===== src/rtl/mdac_pkg.sv =====
// Shared definitions for the access-code lock: state encodings, digit width
// and the one-hot button decode used by both the controller and the conditioning logic.
package mdac_pkg;

    localparam int STATE_W = 3;
    localparam int DIGIT_W = 2;

    typedef enum logic [STATE_W-1:0] {
        st_locked  = 3'd0,
        st_entry   = 3'd1,
        st_check   = 3'd2,
        st_open    = 3'd3,
        st_err     = 3'd4,
        st_lockout = 3'd5
    } state_t;

    function automatic logic btn_is_onehot(input logic [3:0] b);
        return (b != 4'b0000) && ((b & (b - 4'd1)) == 4'b0000);
    endfunction

    function automatic logic [DIGIT_W-1:0] btn_to_digit(input logic [3:0] b);
        case (b)
            4'b0001: return 2'd0;
            4'b0010: return 2'd1;
            4'b0100: return 2'd2;
            4'b1000: return 2'd3;
            default: return 2'd0;
        endcase
    endfunction

endpackage


===== src/rtl/mdac_timer.sv =====
// Loadable down-counter shared by the OPEN, ERR and LOCKOUT phases.
// done is high whenever the count has reached zero.
module mdac_timer #(
    parameter int W = 4
) (
    input  logic         clk,
    input  logic         reset,
    input  logic         load,
    input  logic [W-1:0] value,
    output logic         done
);

    logic [W-1:0] cnt;

    // NOTE: registers are written with <= so every flop samples pre-edge values.
    always_ff @(posedge clk) begin
        if (reset)
            cnt <= '0;
        else if (load)
            cnt <= value;
        else if (cnt != '0)
            cnt <= cnt - W'(1);
    end

    assign done = (cnt == '0);

endmodule


===== src/rtl/mdac_ctrl.sv =====
// Access-code lock sequencer: buffers digit pulses, checks them against SECRET
// on enter, and runs the timed unlock / error / lockout phases.
module mdac_ctrl
    import mdac_pkg::*;
#(
    parameter int                      CODE_LEN       = 4,
    parameter logic [2*CODE_LEN-1:0]   SECRET         = 8'b10_00_11_01,
    parameter int                      MAX_TRIES      = 3,
    parameter int                      UNLOCK_CYCLES  = 500,
    parameter int                      ERR_CYCLES     = 100,
    parameter int                      LOCKOUT_CYCLES = 1000
) (
    input  logic               clk,
    input  logic               reset,
    input  logic [3:0]         btn,
    input  logic               enter,
    input  logic               clear,
    output logic               locked,
    output logic               unlocked,
    output logic               error,
    output logic [STATE_W-1:0] state
);

    localparam int BUF_W   = DIGIT_W * CODE_LEN;
    localparam int CNT_W   = $clog2(CODE_LEN + 1);
    localparam int MAX_CYC = (UNLOCK_CYCLES > ERR_CYCLES)
                           ? ((UNLOCK_CYCLES > LOCKOUT_CYCLES) ? UNLOCK_CYCLES : LOCKOUT_CYCLES)
                           : ((ERR_CYCLES > LOCKOUT_CYCLES) ? ERR_CYCLES : LOCKOUT_CYCLES);
    localparam int TW      = (MAX_CYC > 1) ? $clog2(MAX_CYC) : 1;

    // The timer is loaded with N-1 so the phase lasts exactly N cycles.
    localparam logic [TW-1:0]    LD_OPEN    = TW'(UNLOCK_CYCLES - 1);
    localparam logic [TW-1:0]    LD_ERR     = TW'(ERR_CYCLES - 1);
    localparam logic [TW-1:0]    LD_LOCKOUT = TW'(LOCKOUT_CYCLES - 1);
    localparam logic [CNT_W-1:0] FULL       = CNT_W'(CODE_LEN);
    localparam logic [2:0]       TRIES_MAX  = 3'(MAX_TRIES);

    state_t             state_r, state_next;
    logic [BUF_W-1:0]   buffer;
    logic [CNT_W-1:0]   count;
    logic               overflow;
    logic [2:0]         tries;

    logic               btn_valid;
    logic [DIGIT_W-1:0] digit;
    logic               shift_en, ovf_set, clr_entry, tries_inc, tries_clr;
    logic               tmr_load, tmr_done;
    logic [TW-1:0]      tmr_value;
    logic               code_match;

    assign btn_valid  = btn_is_onehot(btn);
    assign digit      = btn_to_digit(btn);
    assign code_match = (count == FULL) && !overflow && (buffer == SECRET);

    always_comb begin
        // NOTE: every output of this block gets a default first, so no path leaves one unassigned (no latch).
        state_next = state_r;
        shift_en   = 1'b0;
        ovf_set    = 1'b0;
        clr_entry  = 1'b0;
        tries_inc  = 1'b0;
        tries_clr  = 1'b0;
        tmr_load   = 1'b0;
        tmr_value  = '0;

        case (state_r)
            st_locked: begin
                if (!clear && !enter && btn_valid) begin
                    shift_en   = 1'b1;
                    state_next = st_entry;
                end
            end
            st_entry: begin
                if (clear) begin
                    clr_entry  = 1'b1;
                    state_next = st_locked;
                end else if (enter) begin
                    state_next = st_check;
                end else if (btn_valid) begin
                    if (count == FULL) ovf_set  = 1'b1;
                    else               shift_en = 1'b1;
                end
            end
            st_check: begin
                clr_entry = 1'b1;
                tmr_load  = 1'b1;
                if (code_match) begin
                    tries_clr  = 1'b1;
                    tmr_value  = LD_OPEN;
                    state_next = st_open;
                end else if (tries + 3'd1 == TRIES_MAX) begin
                    tries_inc  = 1'b1;
                    tmr_value  = LD_LOCKOUT;
                    state_next = st_lockout;
                end else begin
                    tries_inc  = 1'b1;
                    tmr_value  = LD_ERR;
                    state_next = st_err;
                end
            end
            st_open: begin
                if (clear || tmr_done) state_next = st_locked;
            end
            st_err: begin
                if (tmr_done) state_next = st_locked;
            end
            st_lockout: begin
                if (tmr_done) begin
                    tries_clr  = 1'b1;
                    state_next = st_locked;
                end
            end
            default: state_next = st_locked;
        endcase
    end

    always_ff @(posedge clk) begin
        if (reset) begin
            state_r  <= st_locked;
            buffer   <= '0;
            count    <= '0;
            overflow <= 1'b0;
            tries    <= '0;
        end else begin
            state_r <= state_next;
            if (clr_entry) begin
                buffer   <= '0;
                count    <= '0;
                overflow <= 1'b0;
            end else begin
                if (shift_en) begin
                    buffer <= (buffer << DIGIT_W) | BUF_W'(digit);
                    count  <= count + CNT_W'(1);
                end
                if (ovf_set) overflow <= 1'b1;
            end
            if (tries_clr)      tries <= '0;
            else if (tries_inc) tries <= tries + 3'd1;
        end
    end

    mdac_timer #(.W(TW)) u_timer (
        .clk   (clk),
        .reset (reset),
        .load  (tmr_load),
        .value (tmr_value),
        .done  (tmr_done)
    );

    assign state    = state_r;
    assign unlocked = (state_r == st_open);
    assign locked   = (state_r != st_open);
    assign error    = (state_r == st_err) || (state_r == st_lockout);

endmodule


===== config.mk =====
export PLATFORM = ihp-sg13g2
export DESIGN_NAME = mdac_ctrl
export DESIGN_NICKNAME = d
export VERILOG_FILES = /design/src/rtl/mdac_pkg.sv /design/src/rtl/mdac_timer.sv /design/src/rtl/mdac_ctrl.sv
export SDC_FILE = /design/constraint.sdc
export NUM_CORES = 1
export LEC_CHECK = 0
export BUFFER_PORTS_ARGS = -buffer_cell sg13g2_buf_2
export CAP_MARGIN = 40
export CORE_MARGIN = 18
export CORE_UTILIZATION = 50
export DETAILED_ROUTE_END_ITERATION = 10
export PLACE_DENSITY = 0.76
export SLEW_MARGIN = 30
export SYNTH_ARGS = -nofsm -noshare
export SYNTH_HDL_FRONTEND = slang
export SYNTH_SLANG_ARGS = --single-unit

===== constraint.sdc =====
create_clock -name clk -period 2.7 [get_ports clk]
set_clock_uncertainty 0.1 [all_clocks]
set_input_delay 0.54 -clock clk [delete_from_list [all_inputs] [get_ports clk]]
set_output_delay 0.54 -clock clk [all_outputs]
set_load 0.01 [all_outputs]

======== Word level (Yosys, flattened, before mapping) ========
Cells that the tools add are included.
operators by class
  add/subtract/negate cells ............... 4
  equality and inequality tests ........... 16
  mux-type cells .......................... 33
  bitwise gates (word level) .............. 2
  reduce and logical (&&, ||, !) cells .... 20
operator list
  kind                                                                      number
  10-bit two-way mux                                                        5
  3-bit two-way mux                                                         6
  1-bit two-way mux                                                         17
  3-bit case mux with 5 select lines                                        1
  10-bit logical NOT                                                        1
  10-bit nonzero test                                                       1
  10-bit by 1-bit subtractor with 10-bit output (second input constant)     1
  3-bit by 2-bit == test with 1-bit output (second input constant)          3
  3-bit == test (second input constant)                                     3
  8-bit == test (second input constant)                                     1
  8-bit by 2-bit OR with 8-bit output                                       1
  3-bit by 1-bit adder with 3-bit output (second input constant)            2
  1-bit case mux with 2 select lines                                        3
  2-bit case mux with 3 select lines                                        1
  2-bit OR reduction                                                        3
  1-bit logical AND                                                         5
  4-bit AND                                                                 1
  4-bit by 2-bit == test with 1-bit output (second input constant)          1
  4-bit by 3-bit == test with 1-bit output (second input constant)          1
  4-bit == test (second input constant)                                     1
  4-bit logical NOT                                                         1
  2-bit by 1-bit inequality test with 1-bit output (second input constant)  2
  4-bit AND reduction                                                       1
  4-bit nonzero test                                                        1
  9 further kinds                                                           12
word-level totals
  register bits after elaboration ......... 28
  input bits .............................. 8
  output and inout port bits .............. 6

======== Logic depth before layout (Yosys ltp) ========
Gate-level depths: netlist (run 1).
  depth in word-level cells ............... 8
  gate-level depth with buffers ........... 7
  depth with buffers taken out ............ 5

======== By module ========
A second synthesis (run 1) with hierarchy kept.
unflattened totals
  cells, all modules ...................... 209
  area, all modules ....................... 3097.0 um^2
modules (own cells, without submodules)
  module      instances  cells each  area an instance (um^2)  sequential area each (um^2)
  mdac_ctrl   1          136         1983.0                   881.8
  mdac_timer  1          73          1114.0                   489.9

======== Worst setup path after synthesis (run 1) ========
Ideal clock, no wire load.
  path kind ............................... input -> register
  start point ............................. in btn[3]
  end point ............................... reg count[1]
  library setup time ...................... 122 ps
  arrival time ............................ 1332 ps
  data required time ...................... 2478 ps
  slack ................................... 1146 ps
  cell stages on the path ................. 6
  buffers on the path ..................... 1
  cell sequence ........................... xnor2_1 > or3_2 > a21o_1 > buf_2 > nor3_1 > mux2_1
on the way
  word-level cells in the longest chain between the ends .. 8
RTL lines
  element                                      line              RTL
  start, declared                              mdac_ctrl.sv:15   input logic [3:0] btn,
  4-bit by 1-bit subtractor with 4-bit output  mdac_pkg.sv:18    return (b != 4'b0000) && ((b & (b - 4'd1)) == 4'b0000);
  4-bit AND                                    mdac_pkg.sv:18
  4-bit logical NOT                            mdac_pkg.sv:18
  1-bit logical AND (*)                        mdac_pkg.sv:18
  1-bit two-way mux                            mdac_ctrl.sv:79   end else if (btn_valid) begin
  1-bit two-way mux                            mdac_ctrl.sv:77   end else if (enter) begin
  1-bit two-way mux                            mdac_ctrl.sv:74   if (clear) begin
  1-bit case mux with 2 select lines (*)       mdac_ctrl.sv:66   case (state_r)
  end signal, assigned                         mdac_ctrl.sv:133  count <= count + CNT_W'(1);
  end, declared                                mdac_ctrl.sv:40   logic [CNT_W-1:0] count;
Every way passes the cells marked *; elsewhere a longest branch is shown, timed or not.
A chain may end at the register's enable or synchronous reset.

======== Final worst setup path (run 1) ========
  start point ............................. in btn[2]
  end point ............................... reg state_r[1], in the netlist state[1]
on the way
  word-level cells in the longest chain between the ends .. 7
RTL lines
  element                                      line              RTL
  4-bit by 1-bit subtractor with 4-bit output  mdac_pkg.sv:18
  4-bit AND                                    mdac_pkg.sv:18
  4-bit logical NOT                            mdac_pkg.sv:18
  1-bit logical AND (*)                        mdac_pkg.sv:18
  1-bit logical AND (*)                        mdac_ctrl.sv:68   if (!clear && !enter && btn_valid) begin
  2-bit inequality test (no line) (*)          n/a
  4-bit AND reduction (no line) (*)            n/a
  end signal, assigned                         mdac_ctrl.sv:119  state_r <= st_locked;
  end signal, assigned                         mdac_ctrl.sv:125  state_r <= state_next;
  end, declared                                mdac_ctrl.sv:38   state_t state_r, state_next;
Marks and branches as above.

==> results of run 1 <==
power breakdown:
group | switching (mW) | internal (mW)
Combinational | 0.166 | 0.135
Clock | 0.0814 | 0.0685
Sequential | 0.0312 | 0.649
layout by cell type, fill, tap and decap left out, drive strengths merged:
master  synthesis  routed
dfrbpq         28      28
tiehi           1      28
a21oi          28      28
buf             8      27
nor2           17      17
o21ai          16      16
inv            10      10
nand3          10      10
nand2           8       8
or2             8       8
nor3            7       7
nand2b          7       7
nor4            7       7
nand3b          5       5
xnor2           5       5
nor2b           5       5
a21o            4       4
a221oi          4       4
mux2            4       4
or3             3       3
nand4           2       2
and2            1       1
or4             1       1
stage by stage:
step / power, mW / hold slack (ns) / worst slack (ns)
floorplan: 0.936 / 0.176 / 1.15
global placement: 0.983 / 0.196 / 0.977
detailed placement: 0.988 / 0.196 / 0.951
CTS: 1.14 / 0.210 / 1.16
global route: 1.19 / 0.226 / 1.09
finish: 1.13 / 0.209 / 1.15
critical path, cell delays in order:
cell and delay, ns:
sg13g2_buf_2 0.07, sg13g2_xnor2_1 0.09, sg13g2_or3_2 0.18, sg13g2_a21o_1 0.21, sg13g2_a221oi_1 0.23, sg13g2_mux2_1 0.21
cell usage after synthesis, types with 5 or more instances:
library cell / count
sg13g2_or2_1: 7
sg13g2_nand3b_1: 5
sg13g2_xnor2_1: 5
sg13g2_nor2_1: 17
sg13g2_inv_1: 10
sg13g2_dfrbpq_1: 28
sg13g2_a21oi_1: 27
sg13g2_nand2b_1: 6
sg13g2_nand3_1: 10
sg13g2_nand2_1: 8
sg13g2_o21ai_1: 16
sg13g2_nor3_1: 7
cell families (layout without fill, tap and decap cells):
group           count (synthesis)  in the layout  share of synthesized area [%]
simple gates                   81             81                           26.4
other cells                     1             28                          0.243
buf+inv                        19             37                           5.46
compound gates                 52             52                           17.2
flops                          28             28                           45.9
mux                             4              4                           2.43
xor+xnor                        5              5                           2.43
final timing paths:
check                           endpoint                        start  slack [ns]  cells after the start
max                state[1]$_SDFFE_PP0P_                       btn[2]        1.15                      6
min          u_timer.cnt[9]$_SDFFE_PP0P_  u_timer.cnt[9]$_SDFFE_PP0P_        0.21                      2
max reg2reg        state[1]$_SDFFE_PP0P_  u_timer.cnt[1]$_SDFFE_PP0P_        1.28                      5
min reg2reg  u_timer.cnt[9]$_SDFFE_PP0P_  u_timer.cnt[9]$_SDFFE_PP0P_        0.21                      2
registers in the layout, indices dropped and copies added, names as in the netlist:
register	cells
count	3
buffer	8
overflow	1
tries	3
u_timer.cnt	10
state	3
area by class of cell:
cell class / count / area (µm²) / area share, %
clock buffer: 5 / 72.6 / 2.18
sequential: 28 / 1370 / 41.2
tie: 28 / 203 / 6.10
inverter: 10 / 54.4 / 1.63
timing repair buffer: 22 / 183 / 5.50
multi-input combinational: 142 / 1450 / 43.4
routing by layer:
| layer | share of wire [%] | wire, µm |
|---|---|---|
| Metal4 | 2.5 | 110 |
| Metal2 | 51 | 2260 |
| Metal3 | 46 | 2040 |
| Metal5 | 0.20 | 9 |
==> metrics.txt, run 1 <==
post-layout instance count excluding filler cells 235; cell taking the most area after synthesis sg13g2_dfrbpq_1; y dimension of the die between 100 and 150 µm; setup TNS 0 ns; highest clock rate 646 MHz; detailed-route via count 1369; maximum fanout count along the critical path 8; number of buffers between clock root and the deepest sink 2; global routing Metal4 resource utilization 0%; cts bufs inserted 5; hold buffer count at cts 0; I/O pin count 14; Critical Path End Type flip-flop; root buffer selected by CTS sg13g2_buf_4; global-route wire length before repair roughly 7500 µm; final core utilization between 50 and 60%; HP Class flip-flop to flip-flop; number of distinct library cell variants in the gate-level netlist after synthesis 32; routability congestion estimate from global placement around 0.49; area of the placeable core approximately 0.0058 mm²; count of state elements after synthesis 28; mapped cell area 0.00299 mm²; insertion delay of the later-clocked pin in the worst-skew pair 0.19 ns; Max-Cap Viols 0; share of layout cells above drive strength 1 11.5%; number of optimization iterations in the first detailed-route pass 4; share of the synthesized area in the top cell type 45.9%; gate count of the mapped netlist 190; commonest register cell after synthesis sg13g2_dfrbpq_1; Period minus WS final between 1.5 and 2 ns; largest net degree at the start of global routing 9; via count of the first global-routing pass ~1.4k; largest cells by area after synthesis sg13g2_dfrbpq_1 (46%), sg13g2_a21oi_1 (8.2%), sg13g2_o21ai_1 (4.9%); clock tree from TritonCTS built; post-route cell area 0.00333 mm²; Period Utilization, post-route a little under three fifths; setup repair after global routing missed its margin no; leakage power total 167 nW; total length of routed wires 4420 µm; Metal2 demand-to-capacity share in global routing 12.8%; tap cell instance count 0; # H-tree levels 2; post-DR wirelength/cell 18.8 µm; vias per cell 5.83; status complete, no violations; die extent in x roughly 110 µm; required time worst endpoint approximately 2.7 ns; total gr overflow 0; busiest layer in global routing Metal2; Port Buf Inserts 13; routing usage on Metal3 8.05%; critical path launch point type input pin; global-route usage over all layers 5.08%; number of fill cells ~310; Crit path arrival time 1.53 ns; cell area power density 340 mW/mm²; post-CTS repair timing setup buffer count 0; number of max-fanout violations in the final report 0; cell area after placement 0.00326 mm²; Worst IR Drop VDD between 2000 and 3000 µV; DRC 0; setup violation total in the final timing report 0; clock sinks 28; initial core utilization approximately half; count of instances resized after the clock tree is built 0; initial detailed-routing violation count 133; number of warning messages in the yosys log 1; final hold violations 0; critical path start-end classification input pin to flip-flop; post-CTS clock slew at the launch and capture registers of the worst setup and hold paths 0.05 ns; Placed Cells incl. Taps 230; total half-perimeter wirelength after legalization and detailed placement between 3000 and 4000 µm; NumNets Final 245; number of placement rows 20; proportion of synthesized chip area in sequential cells 45.9%; Slew Limit Fails 0; initial antenna violation count 0; die footprint approximately 0.013 mm²; synth-to-layout area growth 11.5%; Slew Limit Headroom 88.1%; post-synthesis average cell area 15.7 µm²; antenna-violating nets left 0; ANT cells 0; Tightest Pin Transition 0.299 ns
Note: power is estimated with default switching activity, not from simulation.
==> run 2, diff against run 1 <==
Clock period 2.7 ns to 1.5 ns, I/O delays scaled along.
==> run 2 against run 1 <==
Against the previous run: setup slack worse by 1.0 ns; critical path type is now flip-flop to flip-flop; count of clock-buffer cells in the layout unchanged; first-iteration DRC count is 60% lower; core utilization is 0.66 points higher; via count grew 0.66%; die area did not move; routed wire length grew 4.3%; non-clock buffer count rose by 4; sequential power up 81%.
==> metrics.txt, run 2 (synthesis gave the netlist of run 1 again) <==
cell area power density 612 mW/mm² (+80%); area of the placeable core 0.00581 mm² (unchanged); share of layout cells above drive strength 1 12.1% (+0.64 points); Period minus WS final 1.36 ns; global-route usage over all layers 5.45% (+0.37 points); cell repeated most along the worst path sg13g2_a21oi_1; synth-to-layout area growth 12.8%; setup TNS 0 ns (unchanged); # H-tree levels 2 (unchanged); Period Utilization, post-route 91.0%; Max-Cap Viols 0 (unchanged); detailed-route via count 1378 (+0.66%); vias per cell 5.77 (-1.0%); leakage power total 157 nW (-6.4%); Slew Limit Headroom 86.6% (-1.5 points); final hold violations 0 (unchanged); HP Class input pin to flip-flop; required time worst endpoint 1.46 ns (-1.22 ns); y dimension of the die 113 µm (unchanged); total gr overflow 0 (unchanged); number of optimization iterations in the first detailed-route pass 4 (unchanged); clock sinks 28 (unchanged); routability congestion estimate from global placement 0.488 (+0.10%); initial antenna violation count 0 (unchanged); largest net degree at the start of global routing 9 (unchanged); post-DR wirelength/cell 19.3 µm (+2.6%); DRC 0 (unchanged); number of placement rows 20 (unchanged); clock tree from TritonCTS built; global-route wire length before repair 7860 µm (+5.5%); setup repair after global routing missed its margin no; Worst Hold Path EP state[2]$_SDFFE_PP0P_; total half-perimeter wirelength after legalization and detailed placement 3610 µm (+4.1%); I/O pin count 14 (unchanged); final total power 2.06 mW (+82%); critical path start-end classification flip-flop to flip-flop; insertion delay of the later-clocked pin in the worst-skew pair 0.20 ns (about the same); number of buffers between clock root and the deepest sink 2 (unchanged); highest clock rate 733 MHz; initial detailed-routing violation count 53 (-60%); total length of routed wires 4610 µm (+4.3%); Port Buf Inserts 13 (unchanged); Critical Path End Type flip-flop; via count of the first global-routing pass 1419 (+3.8%); antenna-violating nets left 0 (unchanged); critical path's largest stage delay 0.30 ns (+0.07 ns); slowest CP cell sg13g2_a21oi_1; reg2reg start state[1]$_SDFFE_PP0P_; internal reg-to-reg setup slack 0.14 ns (-1.14 ns); die footprint 0.0128 mm² (unchanged); count of instances resized after the clock tree is built 0 (unchanged); die extent in x 113 µm (unchanged); worst path cell trace nand2b_1 > or2_1 > a21oi_1 > nand3b_1 > a21oi_1; flip-flop count of the largest register after layout 10 (unchanged); Worst IR Drop VDD 3830 µV (+42%); Tightest Pin Transition 0.336 ns (+0.0365 ns); pre-CTS WS 0.0425 ns (-0.908 ns); hold buffer count at cts 0 (unchanged); critical path launch point type flip-flop; reg-to-reg critical path endpoint tries[1]$_SDFFE_PP0P_; number of fill cells 353 (+12%); post-CTS clock slew at the launch and capture registers of the worst setup and hold paths 0.05 ns (about the same); cts bufs inserted 5 (unchanged); post-CTS repair timing setup buffer count 0 (unchanged); slack of the critical path 0.136 ns (-1.02 ns); Slew Limit Fails 0 (unchanged); depth of the worst hold-timing path 2 (unchanged); ANT cells 0 (unchanged); maximum fanout count along the critical path 8 (unchanged); root buffer selected by CTS sg13g2_buf_4; commonest cells after routing, fill and taps aside sg13g2_dfrbpq_1 (28), sg13g2_tiehi (28), sg13g2_a21oi_1 (27), sg13g2_nor2_1 (17), sg13g2_o21ai_1 (16); initial core utilization 51.5% (unchanged); number of max-fanout violations in the final report 0 (unchanged); status complete, no violations; tap cell instance count 0 (unchanged); Crit path arrival time 1.33 ns (-0.20 ns); length in cells of the worst reg-to-reg path 5 (unchanged); top flop regs u_timer.cnt (10), buffer (8); start point of the worst min-delay path reset; setup violation total in the final timing report 0 (unchanged); top register by number of flip-flops u_timer.cnt; NumNets Final 249 (+1.6%)
## run 2: power by group
part           switching, mW  internal, mW  total [mW]
logic                  0.310         0.252       0.562
registers             0.0571          1.17        1.23
clock network          0.151         0.123       0.275
## run 2: how the worst max path moves through the flow
stage | endpoint | depth (start not counted) | start
after global routing | tries[1]$_SDFFE_PP0P_ | 5 | state[1]$_SDFFE_PP0P_
after CTS | tries[1]$_SDFFE_PP0P_ | 5 | state[1]$_SDFFE_PP0P_
after global placement | state[1]$_SDFFE_PP0P_ | 6 | btn[3]
final | tries[1]$_SDFFE_PP0P_ | 5 | state[1]$_SDFFE_PP0P_
after detailed placement | state[0]$_SDFFE_PP0P_ | 6 | btn[2]
after floorplan | count[1]$_SDFFE_PP0P_ | 6 | btn[3]
## run 2: metrics by stage
| step | utilization [%] | cell area, µm² | hold WS, ns | cells |
|---|---|---|---|---|
| finish | 58.0 | 3370 | 0.171 | 239 |
| global route | 58.0 | 3370 | 0.169 | 239 |
| CTS | 58.0 | 3370 | 0.164 | 239 |
| detailed placement | 56.8 | 3300 | 0.194 | 234 |
| global placement | 56.8 | 3300 | 0.192 | 234 |
| floorplan | - | 3180 | 0.176 | 217 |
## run 2: critical path: cells and delay by family, from the launching register on
family,cells,cell delay (ns)
and+or+nand+nor,3,0.47
DFF,1,0.26
AOI/OAI and AO/OA,2,0.40
## run 2: layout make-up
class | instances | area, µm² | share of cell area (%)
Tie cell | 28 | 203 | 6.03
Clock buffer | 5 | 72.6 | 2.15
Multi-Input combinational cell | 142 | 1450 | 42.9
Inverter | 10 | 54.4 | 1.62
Sequential cell | 28 | 1370 | 40.7
Timing Repair Buffer | 26 | 221 | 6.57
## run 2: routing by layer
metal	wire [µm]	track usage, %	share of wire [%]	vias to the layer above
Metal5	0	0	0	-
Metal4	100	0	2.2	0
Metal3	2080	8.66	45	19
Metal2	2430	13.8	53	594
Metal1	-	-	-	765
==> run 3, diff against run 2 <==
Clock period 1.5 ns to 1.4 ns, I/O delays scaled along.
==> run 3 against run 2 <==
Against the previous run: flip-flop and latch count did not move; clock power up 6%; sequential share of layout area down 0.90 points; combinational power rose by 13%; design area grew 2.3%; power is 8.5% higher; global-route usage hardly changed; setup slack worse by 0.087 ns; core utilization rose by 1.3 points; first-iteration DRC count increased by 91%.
==> metrics.txt, run 3 (synthesis gave the netlist of run 1 again) <==
status complete, no violations; Period minus WS final 1.35 ns (-0.0132 ns); I/O pin count 14 (unchanged); top register by number of flip-flops u_timer.cnt; # H-tree levels 2 (unchanged); antenna-violating nets left 0 (unchanged); y dimension of the die 113 µm (unchanged); largest net degree at the start of global routing 9 (unchanged); setup TNS 0 ns (unchanged); sum of buffers and inverters on the critical path 1 (+1); required time worst endpoint 1.37 ns (-0.09 ns); initial core utilization 51.5% (unchanged); Critical Path End Type flip-flop; worst hold margin 0.210 ns (+0.0386 ns); leakage power total 155 nW (-1.1%); cell area power density 650 mW/mm² (+6.1%); total length of routed wires 4590 µm (-0.59%); area of the placeable core 0.00581 mm² (unchanged); maximum fanout count along the critical path 5 (-3); root buffer selected by CTS sg13g2_buf_4; share of layout cells above drive strength 1 11.6% (-0.49 points); post-DR wirelength/cell 18.4 µm (-4.6%); HP Class flip-flop to flip-flop; family with the most delay on the worst path simple AND/OR/NAND/NOR gates; slowest CP cell sg13g2_or4_1; critical path launch point type flip-flop; cts bufs inserted 5 (unchanged); insertion delay of the later-clocked pin in the worst-skew pair 0.20 ns (about the same); highest clock rate 740 MHz (+0.98%); total half-perimeter wirelength after legalization and detailed placement 3580 µm (-0.94%); start point of the worst min-delay path u_timer.cnt[9]$_SDFFE_PP0P_; critical path start-end classification flip-flop to flip-flop; post-CTS clock slew at the launch and capture registers of the worst setup and hold paths 0.05 ns (about the same); die extent in x 113 µm (unchanged); Period Utilization, post-route 96.5% (+5.6 points); internal reg-to-reg setup slack 0.05 ns (-0.09 ns); total gr overflow 0 (unchanged); flip-flop count of the largest register after layout 10 (unchanged); Tightest Pin Transition 0.317 ns (-0.0188 ns); clock sinks 28 (unchanged); Crit path arrival time 1.32 ns (about the same); Worst IR Drop VDD 2680 µV (-30%); detailed-route via count 1396 (+1.3%); top flop regs u_timer.cnt (10), buffer (8); critical path's largest stage delay 0.27 ns (-0.03 ns); clock tree from TritonCTS built; Max-Cap Viols 0 (unchanged); initial detailed-routing violation count 101 (+91%); Critical Path Source u_timer.cnt[1]$_SDFFE_PP0P_; commonest cells after routing, fill and taps aside sg13g2_dfrbpq_1 (28), sg13g2_tiehi (28), sg13g2_a21oi_1 (27), sg13g2_buf_1 (22), sg13g2_nor2_1 (17); Port Buf Inserts 13 (unchanged); Slew Limit Fails 0 (unchanged); routability congestion estimate from global placement 0.490 (+0.31%); hold buffer count at cts 0 (unchanged); number of placement rows 20 (unchanged); worst path cell trace or4_1 > buf_1 > nand2b_2 > nor3_1 > xnor2_1 > a21oi_1; global-route usage over all layers 5.43% (-0.016 points); final hold violations 0 (unchanged); post-layout instance count excluding filler cells 249 (+4.2%); vias per cell 5.61 (-2.8%); Slew Limit Headroom 87.4% (+0.75 points); reg2reg start u_timer.cnt[1]$_SDFFE_PP0P_; setup violation total in the final timing report 0 (unchanged); DRC 0 (unchanged); Placed Cells incl. Taps 242 (+3.4%); tap cell instance count 0 (unchanged); die footprint 0.0128 mm² (unchanged); global-route wire length before repair 7890 µm (+0.37%); initial antenna violation count 0 (unchanged); via count of the first global-routing pass 1443 (+1.7%); number of optimization iterations in the first detailed-route pass 4 (unchanged); synth-to-layout area growth 15.3%; number of max-fanout violations in the final report 0 (unchanged); ANT cells 0 (unchanged); number of buffers between clock root and the deepest sink 2 (unchanged); NumNets Final 259 (+4.0%)
## run 3: cell type report
class                           instances  area [µm²]
Clock buffer                            5        72.6
Fill cell                             342        2360
Inverter                               10        54.4
Multi-Input combinational cell        142        1460
Sequential cell                        28        1370
Tie cell                               28         203
Timing Repair Buffer                   36         287
## run 3: worst register-to-register path, stage by stage (launching register included)
cell	delay, ns
sg13g2_dfrbpq_1	0.21
sg13g2_or4_1	0.27
sg13g2_buf_1	0.10
sg13g2_nand2b_2	0.14
sg13g2_nor3_1	0.19
sg13g2_xnor2_1	0.13
sg13g2_a21oi_1	0.08
## run 3: final timing paths
kind / end / cells past startpoint
max reg2reg: u_timer.cnt[6]$_SDFFE_PP0P_ / 6
max: u_timer.cnt[6]$_SDFFE_PP0P_ / 6
min reg2reg: u_timer.cnt[9]$_SDFFE_PP0P_ / 2
min: u_timer.cnt[9]$_SDFFE_PP0P_ / 2
## run 3: through the flow
| step | util (%) | power [mW] | area [µm²] | setup WS, ns |
|---|---|---|---|---|
| floorplan | - | 1.81 | 3180 | 0.106 |
| global placement | 57.7 | 1.92 | 3350 | 0.0179 |
| detailed placement | 57.7 | 1.93 | 3350 | -0.00821 |
| CTS | 58.9 | 2.22 | 3420 | 0.0707 |
| global route | 59.3 | 2.37 | 3450 | -0.000487 |
| finish | 59.3 | 2.24 | 3450 | 0.0488 |
## run 3: report_power, final
| group | internal (mW) | switching, mW |
|---|---|---|
| Clock | 0.132 | 0.159 |
| Combinational | 0.289 | 0.346 |
| Sequential | 1.25 | 0.0599 |
| Total | 1.67 | 0.565 |
## run 3: routing by layer
metal	GRT usage, %	share of wire (%)	vias up	routed length, µm
Metal1	-	-	783	-
Metal2	14.2	55	592	2510
Metal3	8.23	44	21	2020
Metal4	0	1.3	0	60
Metal5	0	0	-	0
## run 3: what timing repair did
| item | in CTS | in global routing |
|---|---|---|
| setup buffers | 0 | 2 |
| resized for setup | 0 | 1 |
| endpoints found under the setup margin | 0 | 3 |
